[src/rtl/ram_rd_check.sv]
// ram_rd_check: monitors a RAM's write/read traffic against a shadow copy and flags read mismatches.
// Latency: a compare resolves RD_LAT cycles after the read address; all status outputs register one edge later.
// Backpressure: none; a passive observer that samples every cycle and never stalls the RAM driver.
module ram_rd_check #(
  parameter int ADDR_W = 5,
  parameter int DATA_W = 8,
  parameter int RD_LAT = 1
) (
  input  logic              clk,
  input  logic              rst,
  input  logic              clr,
  input  logic              ram_en,
  input  logic              ram_we,
  input  logic [ADDR_W-1:0] ram_addr,
  input  logic [DATA_W-1:0] ram_wr_data,
  input  logic [DATA_W-1:0] ram_rd_data,
  output logic              err_flag,
  output logic [15:0]       err_cnt,
  output logic [ADDR_W-1:0] first_err_addr,
  output logic [DATA_W-1:0] first_err_exp,
  output logic [DATA_W-1:0] first_err_got,
  output logic              pass_done,
  output logic              pass_ok
);

  localparam int DEPTH = 1 << ADDR_W;

  typedef enum logic [1:0] {IDLE = 2'd0, WR = 2'd1, RD = 2'd2} state_t;

  state_t state_q, state_d;
  logic   enter_rd;

  logic              wr_cyc, rd_cyc;
  logic [DATA_W-1:0] shadow [DEPTH];
  logic [DEPTH-1:0]  wvalid;

  // Read-tracking pipeline; the expected word is captured at issue time so
  // later writes to the same address cannot disturb an in-flight compare.
  logic              p_rd   [RD_LAT];
  logic              p_wv   [RD_LAT];
  logic [ADDR_W-1:0] p_addr [RD_LAT];
  logic [DATA_W-1:0] p_exp  [RD_LAT];

  logic              e_rd, e_wv;
  logic [ADDR_W-1:0] e_addr;
  logic [DATA_W-1:0] e_exp;
  logic              mismatch, last_cmp;
  logic              pass_bad;

  assign wr_cyc = ram_en &  ram_we;
  assign rd_cyc = ram_en & ~ram_we;

  // FSM state register
  always_ff @(posedge clk or posedge rst) begin
    if (rst) state_q <= IDLE;
    else     state_q <= state_d;
  end

  // FSM next state: follows the bus activity sampled this cycle
  always_comb begin
    state_d = IDLE;
    if (ram_en) state_d = ram_we ? WR : RD;
  end

  // FSM outputs: a new read phase begins on the edge that enters RD
  always_comb begin
    enter_rd = 1'b0;
    if (state_d == RD && state_q != RD) enter_rd = 1'b1;
  end

  // Shadow data; contents survive reset, the valid bits gate their use
  always_ff @(posedge clk) begin
    if (wr_cyc) shadow[ram_addr] <= ram_wr_data;
  end

  // Per-word written-valid bits, cleared only by reset
  always_ff @(posedge clk or posedge rst) begin
    if (rst)         wvalid <= '0;
    else if (wr_cyc) wvalid[ram_addr] <= 1'b1;
  end

  // Delay pipeline shifting read descriptors toward the compare point
  always_ff @(posedge clk or posedge rst) begin
    if (rst) begin
      for (int i = 0; i < RD_LAT; i++) begin
        p_rd[i]   <= 1'b0;
        p_wv[i]   <= 1'b0;
        p_addr[i] <= '0;
        p_exp[i]  <= '0;
      end
    end else begin
      p_rd[0]   <= rd_cyc;
      p_wv[0]   <= rd_cyc & wvalid[ram_addr];
      p_addr[0] <= ram_addr;
      p_exp[0]  <= shadow[ram_addr];
      for (int i = 1; i < RD_LAT; i++) begin
        p_rd[i]   <= p_rd[i-1];
        p_wv[i]   <= p_wv[i-1];
        p_addr[i] <= p_addr[i-1];
        p_exp[i]  <= p_exp[i-1];
      end
    end
  end

  assign e_rd   = p_rd[RD_LAT-1];
  assign e_wv   = p_wv[RD_LAT-1];
  assign e_addr = p_addr[RD_LAT-1];
  assign e_exp  = p_exp[RD_LAT-1];

  // Unwritten words emerge with e_wv clear and are never compared
  assign mismatch = e_rd & e_wv & (ram_rd_data != e_exp);
  assign last_cmp = e_rd & (e_addr == {ADDR_W{1'b1}});

  // Per-pass badness: cleared entering RD, a mismatch on that same edge still counts
  always_ff @(posedge clk or posedge rst) begin
    if (rst) pass_bad <= 1'b0;
    else     pass_bad <= mismatch | (pass_bad & ~enter_rd);
  end

  // Pass-end pulse, including a mismatch found on the final compare itself
  always_ff @(posedge clk or posedge rst) begin
    if (rst) begin
      pass_done <= 1'b0;
      pass_ok   <= 1'b0;
    end else begin
      pass_done <= last_cmp;
      pass_ok   <= last_cmp & ~(pass_bad | mismatch);
    end
  end

  // Sticky error status; clr wipes history but a simultaneous mismatch becomes the new first error
  always_ff @(posedge clk or posedge rst) begin
    if (rst) begin
      err_flag       <= 1'b0;
      err_cnt        <= '0;
      first_err_addr <= '0;
      first_err_exp  <= '0;
      first_err_got  <= '0;
    end else if (clr) begin
      err_flag       <= mismatch;
      err_cnt        <= {15'd0, mismatch};
      first_err_addr <= mismatch ? e_addr      : '0;
      first_err_exp  <= mismatch ? e_exp       : '0;
      first_err_got  <= mismatch ? ram_rd_data : '0;
    end else if (mismatch) begin
      err_flag <= 1'b1;
      if (err_cnt != 16'hFFFF) err_cnt <= err_cnt + 16'd1;
      if (!err_flag) begin
        first_err_addr <= e_addr;
        first_err_exp  <= e_exp;
        first_err_got  <= ram_rd_data;
      end
    end
  end

endmodule

[config.mk]
export PLATFORM = asap7
export DESIGN_NAME = ram_rd_check
export DESIGN_NICKNAME = d
export VERILOG_FILES = /design/src/rtl/ram_rd_check.sv
export SDC_FILE = /design/constraint.sdc
export NUM_CORES = 1
export LEC_CHECK = 0
export BUFFER_PORTS_ARGS = -buffer_cell BUFx4_ASAP7_75t_R
export CAP_MARGIN = 20
export CELL_PAD_IN_SITES_DETAIL_PLACEMENT = 1
export CELL_PAD_IN_SITES_GLOBAL_PLACEMENT = 1
export CORE_ASPECT_RATIO = 0.75
export CORE_UTILIZATION = 35
export CORNER = BC
export DETAILED_ROUTE_END_ITERATION = 16
export PLACE_DENSITY_LB_ADDON = 0.08
export SKIP_CTS_REPAIR_TIMING = 1
export SLEW_MARGIN = 5
export SYNTH_ARGS = -nofsm -noshare
export SYNTH_HDL_FRONTEND = slang
export SYNTH_SLANG_ARGS = --single-unit
[constraint.sdc]
# times in ps, capacitances in fF
create_clock -name clk -period 600 [get_ports clk]
set_clock_uncertainty 15 [all_clocks]
set_input_delay 30 -clock clk [delete_from_list [all_inputs] [get_ports clk]]
set_output_delay 30 -clock clk [all_outputs]
set_load 1 [all_outputs]
# After elaboration in Yosys (flattened, before gate mapping)
# Memories as Yosys holds them, arrays and structs flattened. A register that Yosys moved wholly into a read port is not among the register bits.
# Index checks and enable logic that the tools add are counted.
# totals
memories	1
ff_bits	82
out_inout_bits	40
wordCells	69
ram_bits	256
# classes
bitwise	14
mux	26
eq_ne	6
reduce_logical	6
n_lt_le_gt_ge	2
n_addsub	1
# memory_table
name	words	word_bits	read_ports	rd_clocked_by_memory_dff	wr	line	source
shadow	32	8	1	1	1	34	logic [DATA_W-1:0] shadow [DEPTH];
# op_table
cell	n
$mux 8	8
$mux 16	3
$or 32x32->32	1
$mux 5	4
$add 16x1->16 const B	1
$ne 16x16->1 const B	1
$and 1x1->1	8
$ne 8x8->1	1
$mux 1	7
$lt 5x6->1 const B	1
$bmux 1 s5	1
$demux 1 s5	1
$eq 5x5->1 const B	1
$ge 5x1->1 const B	1
$mux 2	2
$ne 2x2->1 const B	2
$reduce_and 2->1	2
$reduce_bool 2->1	2
$not 1->1	3
$eq 2x2->1 const B	1
$logic_and 1x1->1	2
$or 1x1->1	2

# Logic depth before layout (Yosys ltp)
# Gate-level depths: netlist of the first run.
# depth
ltp_word	8
ltp_mapped	8

# Worst setup path before layout of the first run
# No wires, ideal clock.
# synth_timing
path_type	register to register
start	register err_cnt[3]
end	register err_cnt[14]
required_ps	579.1
path_stages_with_launch	7
setup_ps	5.9
period_less_slack_ps	226.1
path_buffers	1
arrival_ps	205.1
path_slack_ps	373.9
path_cell_list	DFFASRHQNx1 -> OR5x1 -> BUFx3 -> OR3x2 -> OR4x1 -> OR3x1 -> OA211x2
# synth_via
elab_chain_len	4
elab_cells_between_ends	7
# synth_lines
item	line	source
start, declared	18	output logic [15:0] err_cnt,
start signal, assigned	141	err_cnt <= {15'd0, mismatch};
start signal, assigned	147	if (err_cnt != 16'hFFFF) err_cnt <= err_cnt + 16'd1;
$add 16x1->16	147	
$mux 16	147	
$mux 16	145	end else if (mismatch) begin
$mux 16	139	end else if (clr) begin
# Several ways; a longest one is shown, not always the timed one. The select of a mux whose other input is x is not followed.
# A chain may end at the register's enable or synchronous reset.

# Worst setup path in the final report of the first run
# layout_timing
start	input port ram_addr[0]
end	memory shadow[30][4]
# layout_lines
item	line	source
start, declared	14	input logic [ADDR_W-1:0] ram_addr,
end, declared	34	
# Straight into the memory's write port.

==> metrics.cfg, run 1 <==
[pwr]
power_mw = 2.088
leakagePower_nw = 149.2
vdd_ir_drop_max_uv = 2483
power.density_mw_per_mm2 = 8282

[clocking]
cts_root_buf = BUFx8
h-tree-depth = 1
cts_tree = done
clk_pin_slew_worst_paths_ps = 15
cts_buffers = 19
clock_path_buffers = 3
cts.sink_count = 345
clk_latency_ps = 73

[drt]
first_pass_iters = 4
viasPerCell = 7.521
route.detailed.drc = 0
drt-initial-drc-count = 287
m4_length_um = 246
post_drt_wl_per_cell_um = 2.733
wl_um = 5729
routed.top_layer = M5
wl_m2_um = 2773
detail-route-antenna-nets = 0
m3_length_um = 2594
vias = 15764

[layout]
diodes = 0
multi_input_area_sq_um = 104.8
drive_gt1_share_pct = 29.95
areaGrowthSynthToFinish_pct = 8.420
mostFrequentLayoutCells = NAND2x1, DFFHQNx1, OA21x2
final_common_cell = NAND2x1
fillers = 3865
final_nets = 1904
seq_area_sq_um = 108.4
fin_area_sq_um = 252.1

[setup_path]
crit_path_start = ram_addr[0]
crit_required_ps = 645
crit_path_start_kind = input port
reg2reg_from = e_exp[1]
cp.arrival_ps = 377
r2r_cells = 5
end_kind = flop
worstPathMaxFanout = 77
path_class = in2reg

[synth]
ys_seq_area_share_pct = 46.61
postSynthAreaPerCell_sq_um = 0.1321
synthFlopType = DFFHQNx1
netlist_area_sq_um = 232.6
netlist_instances = 1761
synth_warnings = 1
yosys_register_bits = 345
ys_types = 35
synth-async-reset-ratio_pct = 25.80

[timing]
final_hold_viol_count = 1
slew_headroom_pct = 34.13
post-route-period-util_pct = 55.33
timing.final.ws_setup_ps = 268.0
max_freq_mhz = 3012
tns_ps = 0
finalSetupViolCount = 0
worst_pin_slew_ps = 210.8
slew_viol_final = 0
rsz0062_at_grt = false
fin_crit_ps = 332.0
holdWs_ps = -1.250

[placed_design]
port-buffer-count = 65
place_hpwl_um = 3507
place_area_sq_um = 239.1
gp_congestion = 0.5372
pre_cts_ws_ps = 206.1

[hold_path]
worstHoldStart = ram_wr_data[0]
hold_path_class = in2reg
min_path_cells = 3

[global_routing]
grt_pass1_vias = 13897
grt_pass1_wl_um = 8291
grt_overflow = 0
grt_max_degree = 97
grt_use_total_pct = 8.603

[floorplan]
die_area_sq_um = 772.6
fp.dieH_um = 24.32
rows = 82
pin_count = 66
coreArea_sq_um = 657.6
die_x_um = 31.76
initial_core_util_pct = 35.37

[run_status]
failed_checks = negative hold slack
status = finished, violations left

[flow_run]
drv_cap = 0

[path summary, 6_finish.rpt]
kind                                     end  slack (ps)
max                            shadow[30][4]         268
min                             shadow[7][0]          -1
max reg2reg                first_err_addr[3]         306
min reg2reg                first_err_addr[2]          20
max in group asynchronous          e_addr[0]         448
min in group asynchronous          wvalid[3]           8
[layout make-up]
type / instances / area share [%]
sequential: 345 / 42.99
multi-input combinational: 1079 / 41.57
timing repair buffer: 148 / 5.176
inverter: 196 / 3.412
clock buffer: 26 / 2.706
tap: 206 / 2.382
tie: 89 / 1.544
clock inverter: 7 / 0.2197
[cells in the mapped netlist (15+ instances only)]
library cell	instances	share of area, %
BUFx3	27	1.0
OAI21x1	15	0.75
NOR2x1	77	2.9
AND3x1	64	2.4
OA211x2	143	7.2
DFFHQNx1	256	32
BUFx2	111	3.5
OR4x1	29	1.3
INVx1	195	3.7
AO21x1	160	6.0
NAND2x1	308	12
OA21x2	205	9.0
DFFASRHQNx1	89	15
[layer usage]
layer	track usage (%)	up-vias
M1	-	5970
M2	23.13	9155
M3	16.46	539
M4	1.179	100
M5	1.151	0
M6	0	0
M7	0	-
[report_power, final]
| group | leakage (nW) | switching, mW | internal, mW | total, mW |
|---|---|---|---|---|
| Clock | 7.09 | 0.318 | 0.322 | 0.640 |
| Combinational | 96.1 | 0.168 | 0.219 | 0.388 |
| Sequential | 46.0 | 0.0813 | 0.979 | 1.06 |
[cells by family (layout without fill, tap and decap cells)]
logic type	Yosys count	after routing	share of synthesized area [%]
other cells	1	89	0.01881
compound gates	552	552	24.66
simple gates	519	519	19.86
buf+inv	336	377	8.301
flops	345	345	46.61
xor+xnor	8	8	0.5517
[worst max-delay path, stage by stage]
cell and delay (ps):
BUFx2 11, BUFx4 42, INVx1 96, AND3x1 73, NAND2x1 63, NAND2x1 21, OA21x2 18
[registers in the layout (all words and copies together), names as in the netlist, 5 cells and up]
register / flops
shadow: 256
e_addr: 5
first_err_addr: 5
first_err_got: 8
first_err_exp: 8
err_cnt: 16
e_exp: 8
wvalid: 32
[through the flow]
step	instances	util (%)	hold WS, ps
2_1_floorplan	1849	-	5.028
3_3_place_gp	1986	36.37	22.19
3_5_place_dp	1986	36.37	22.08
4_1_cts	2019	37.49	-50.53
5_1_grt	2096	38.34	-0.2756
6_report	2096	38.34	-1.250
No activity file was read; power rests on OpenSTA's default activity.
==> inputs of run 2 (changes only) <==
Clock period 600 ps to 305 ps, I/O delays scaled along.
==> run 2 against run 1 <==
Effect of this change:
- the flow now finishes without violations
- sequential share of layout area fell by 1.1 points
- first-iteration DRC count grew 24%
- clock-buffer cell count up 2
- design area grew 2.5%
- power increased by 97%
- critical path depth is 2 lower
- die area unchanged
- sequential power increased by 97%
- worst setup slack worse by 220 ps
- final cell count up 3.9%
- combinational power rose by 100%
- largest cell class unchanged
- highest routed layer unchanged
==> metrics.cfg, run 2 (same netlist as run 1, synthesis figures left out) <==
[layout]
top_regs = shadow x256, wvalid x32, err_cnt x16
final_common_cell = NAND2x1
diodes = 0
mostFrequentLayoutCells = NAND2x1, DFFHQNx1, OA21x2
largest-register = shadow
final_nets = 1985
largest_register_ffs = 256
drive_gt1_share_pct = 32.88
areaGrowthSynthToFinish_pct = 11.16

[setup_path]
crit_slowest_cell = AO221x1
crit_path_start_kind = flop
worstPathMaxFanout = 15
end_kind = flop
cp.arrival_ps = 303
crit_chain = OR5x1 > NOR3x1 > AO221x1 > OR3x1 > AO32x1
path_class = reg2reg
cpPeakStageDelay_ps = 58
crit_required_ps = 348

[floorplan]
fp.dieH_um = 24.32
die_area_sq_um = 772.6
coreArea_sq_um = 657.6
rows = 82
die_x_um = 31.76
pin_count = 66
initial_core_util_pct = 35.37

[drt]
wl_m2_um = 2935
wl_um = 6103
route.detailed.drc = 0
drt-initial-drc-count = 357
viasPerCell = 7.505
m3_length_um = 2740
routed.top_layer = M5
first_pass_iters = 4
detail-route-antenna-nets = 0
vias = 16339
post_drt_wl_per_cell_um = 2.803
m4_length_um = 315

[clocking]
clk_latency_ps = 72
clock_path_buffers = 3
clk_pin_slew_worst_paths_ps = 17
cts.sink_count = 345
cts_tree = done
h-tree-depth = 1
cts_root_buf = BUFx8
cts_buffers = 19

[global_routing]
grt_overflow = 0
grt_pass1_vias = 14040
grt_pass1_wl_um = 8395
grt_max_degree = 45
grt_use_total_pct = 8.714

[flow_run]
drv_cap = 0

[timing]
timing.final.ws_setup_ps = 45.09
rsz0062_at_grt = false
final_hold_viol_count = 0
finalSetupViolCount = 0
max_freq_mhz = 3848
tns_ps = 0
post-route-period-util_pct = 85.22
fin_crit_ps = 259.9
slew_headroom_pct = 55.37
slew_viol_final = 0
worst_pin_slew_ps = 142.8

[placed_design]
port-buffer-count = 65
gp_congestion = 0.5575
place_hpwl_um = 3708
pre_cts_ws_ps = 39.94

[pwr]
power.switching_mw = 1.127
leakagePower_nw = 154.7
power.share.clock_pct = 30.2
power.density_mw_per_mm2 = 15920
pwr-share-comb_pct = 19.1
vdd_ir_drop_max_uv = 4912
power_mw = 4.115
seq_power_share_pct = 50.7
internal-power_mw = 2.988
p_sw_share_pct = 27.38

[run_status]
status = finished clean

[hold_path]
hold_path_class = in2reg

run 2: cell count changes in the layout (fill, tap and decap cells not counted):
cell    change
BUFx12      +1
BUFx4f      -3
BUFx5       +2
BUFx2      +50
INVx2       -1
BUFx3      +31
INVx1       -1
BUFx24      -1
BUFx6f      +3
run 2: final timing paths:
check                            start           endpoint  slack (ps)  cells after the start
max in group asynchronous          rst  first_err_addr[3]         216                      7
max reg2reg                 err_cnt[3]         err_cnt[8]          45                      5
max                         err_cnt[3]         err_cnt[8]          45                      5
min                        ram_addr[4]          e_addr[4]           4                      6
min in group asynchronous          rst          wvalid[3]          10                      7
min reg2reg                  e_addr[1]  first_err_addr[1]          22                      1
run 2: critical path, delay by kind of cell (launching register included):
kind / cells / cell delay, ps
and+or+nand+nor: 3 / 97
DFF: 1 / 51
AOI/OAI and AO/OA: 2 / 76
run 2: area by class of cell:
cell class	instances	area [sq um]
Sequential cell	345	108.4
Multi-Input combinational cell	1079	104.8
Clock buffer	28	6.721
Clock inverter	5	0.4520
Fill cell	3925	399.1
Tap cell	206	6.007
Tie cell	89	3.893
Inverter	196	8.602
Timing Repair Buffer	229	19.62
run 2: per-layer routing:
layer  track usage [%]  vias up
M1                   -     6132
M2               23.82     9483
M3               16.42      627
M4               1.049       97
M5               1.235        0
M6                   0        0
M7                   0        -
run 2: power by group through the flow:
stage               Combinational [mW]  Sequential [mW]  Clock [mW]
floorplan                        0.665             2.12           0
global placement                 0.742             2.14           0
detailed placement               0.747             2.14           0
CTS                              0.751             2.09        1.26
global route                     0.828             2.10        1.31
finish                           0.787             2.09        1.24
run 2: through the flow:
| step | hold WS (ps) | util [%] | std cells | cell area (sq um) |
|---|---|---|---|---|
| after floorplan | -9.722 | - | 1849 | 236.4 |
| after global placement | 12.67 | 36.85 | 2020 | 242.3 |
| after detailed placement | 12.71 | 36.85 | 2020 | 242.3 |
| after CTS | -66.15 | 37.94 | 2053 | 249.5 |
| after global routing | 1.913 | 39.31 | 2177 | 258.5 |
| final | 3.991 | 39.31 | 2177 | 258.5 |
==> inputs of run 3 (changes only) <==
Settings changed: CORE_ASPECT_RATIO 0.75 to 0.7.
==> run 3 against run 2 <==
Effect of this change:
- routed wire length down 4.3%
- highest routed layer unchanged
- register-to-register slack worse by 11 ps
- die area is essentially flat
- maximum frequency down 3.9%
- critical path depth unchanged
- power is 0.55% higher
- combinational power shrank 0.8%
- worst hold slack worse by 2.4 ps
- via count fell by 0.81%
- largest power group unchanged
- non-clock buffer count up 1
==> metrics.cfg, run 3 (same netlist as run 1, synthesis figures left out) <==
[floorplan]
coreArea_sq_um = 656.5
fp.dieH_um = 23.57
die_x_um = 32.81
initial_core_util_pct = 35.42
die_area_sq_um = 773.2
rows = 79
pin_count = 66

[timing]
slew_headroom_pct = 57.90
max_freq_mhz = 3697
post-route-period-util_pct = 88.70
holdWs_ps = 1.571
fin_crit_ps = 270.5
slew_viol_final = 0
finalSetupViolCount = 0
worst_pin_slew_ps = 134.7
final_hold_viol_count = 0
tns_ps = 0
rsz0062_at_grt = false

[drt]
wl_um = 5843
post_drt_wl_per_cell_um = 2.691
viasPerCell = 7.465
m3_length_um = 2536
detail-route-antenna-nets = 0
m4_length_um = 288
wl_m2_um = 2896
first_pass_iters = 4
vias = 16207
drt-initial-drc-count = 385
route.detailed.drc = 0

[clocking]
cts.sink_count = 345
clk_pin_slew_worst_paths_ps = 15
h-tree-depth = 1
clock_path_buffers = 3
cts_tree = done
clk_latency_ps = 74
cts_root_buf = BUFx8
cts_buffers = 19

[pwr]
pwr-share-comb_pct = 18.9
power.share.clock_pct = 30.8
power_mw = 4.138
power.switching_mw = 1.126
seq_power_share_pct = 50.3
vdd_ir_drop_max_uv = 4781
leakagePower_nw = 156.0
internal-power_mw = 3.011
power.density_mw_per_mm2 = 15980
p_sw_share_pct = 27.22

[setup_path]
cp.arrival_ps = 313
r2r_cells = 5
crit_chain = OR5x1 > NOR3x1 > AO221x1 > OR2x2 > AO32x1
crit_slowest_cell = AO221x1
cpPeakStageDelay_ps = 60
crit_required_ps = 348
path_class = reg2reg
worstPathMaxFanout = 15
crit_path_start_kind = flop
end_kind = flop

[flow_run]
drv_cap = 0

[layout]
drive_gt1_share_pct = 32.94
largest_register_ffs = 256
final_nets = 1986
utilization_pct = 39.44
fin_area_sq_um = 259.0
mostFrequentLayoutCells = NAND2x1, DFFHQNx1, OA21x2
diodes = 0
largest-register = shadow
final_common_cell = NAND2x1
areaGrowthSynthToFinish_pct = 11.36
top_regs = shadow x256, wvalid x32, err_cnt x16

[global_routing]
grt_overflow = 0
grt_pass1_wl_um = 8206
grt_max_degree = 47
grt_pass1_vias = 14060
grt_use_total_pct = 8.393

[placed_design]
port-buffer-count = 65
place_area_sq_um = 243.1
gp_congestion = 0.5499
place_hpwl_um = 3599

[hold_path]
hold_path_class = in2reg
min_path_cells = 5

[run_status]
status = finished clean

run 3: changes by cell type in the layout (fill, tap and decap cells not counted), sizes merged:
cell / change
INV: +1
BUF: +1
run 3: stage by stage:
step | worst slack, ps | instances
2_1_floorplan | 78.94 | 1849
4_1_cts | 40.16 | 2057
5_1_grt | 28.39 | 2171
6_report | 34.48 | 2171
3_5_place_dp | 25.42 | 2023
3_3_place_gp | 29.31 | 2023
run 3: path summary, 6_finish.rpt:
path | startpoint | endpoint | slack [ps]
setup / recovery | err_cnt[3] | err_cnt[1] | 34
hold / removal | ram_wr_data[7] | shadow[13][7] | 2
setup reg to reg | err_cnt[3] | err_cnt[1] | 34
hold reg to reg | e_addr[1] | first_err_addr[1] | 17
max in group asynchronous | rst | e_wv | 194
min in group asynchronous | rst | err_flag | 11
run 3: area by class of cell:
cell class / count / area, sq um
clock buffer: 28 / 6.940
clock inverter: 6 / 0.5832
fill: 3932 / 397.6
inverter: 196 / 8.602
multi-input combinational: 1079 / 104.8
sequential: 345 / 108.4
tap: 198 / 5.774
tie: 89 / 3.893
timing repair buffer: 230 / 19.97
run 3: critical path: cells and delay by family, from the launching register on:
family             cells  cell delay (ps)
and+or+nand+nor        3              103
AOI/OAI and AO/OA      2               77
DFF                    1               53
run 3: metal layers:
layer	part of all wire [%]	track usage, %
M2	50	23.80
M3	43	15.02
M4	4.9	1.119
M5	2.1	1.262
M6	0	0
M7	0	0
run 3: power by group through the flow:
stage | clock network [mW] | logic (mW) | registers, mW
2_1_floorplan | 0 | 0.665 | 2.12
3_3_place_gp | 0 | 0.742 | 2.14
3_5_place_dp | 0 | 0.747 | 2.14
4_1_cts | 1.30 | 0.751 | 2.09
5_1_grt | 1.34 | 0.824 | 2.09
6_report | 1.27 | 0.781 | 2.08
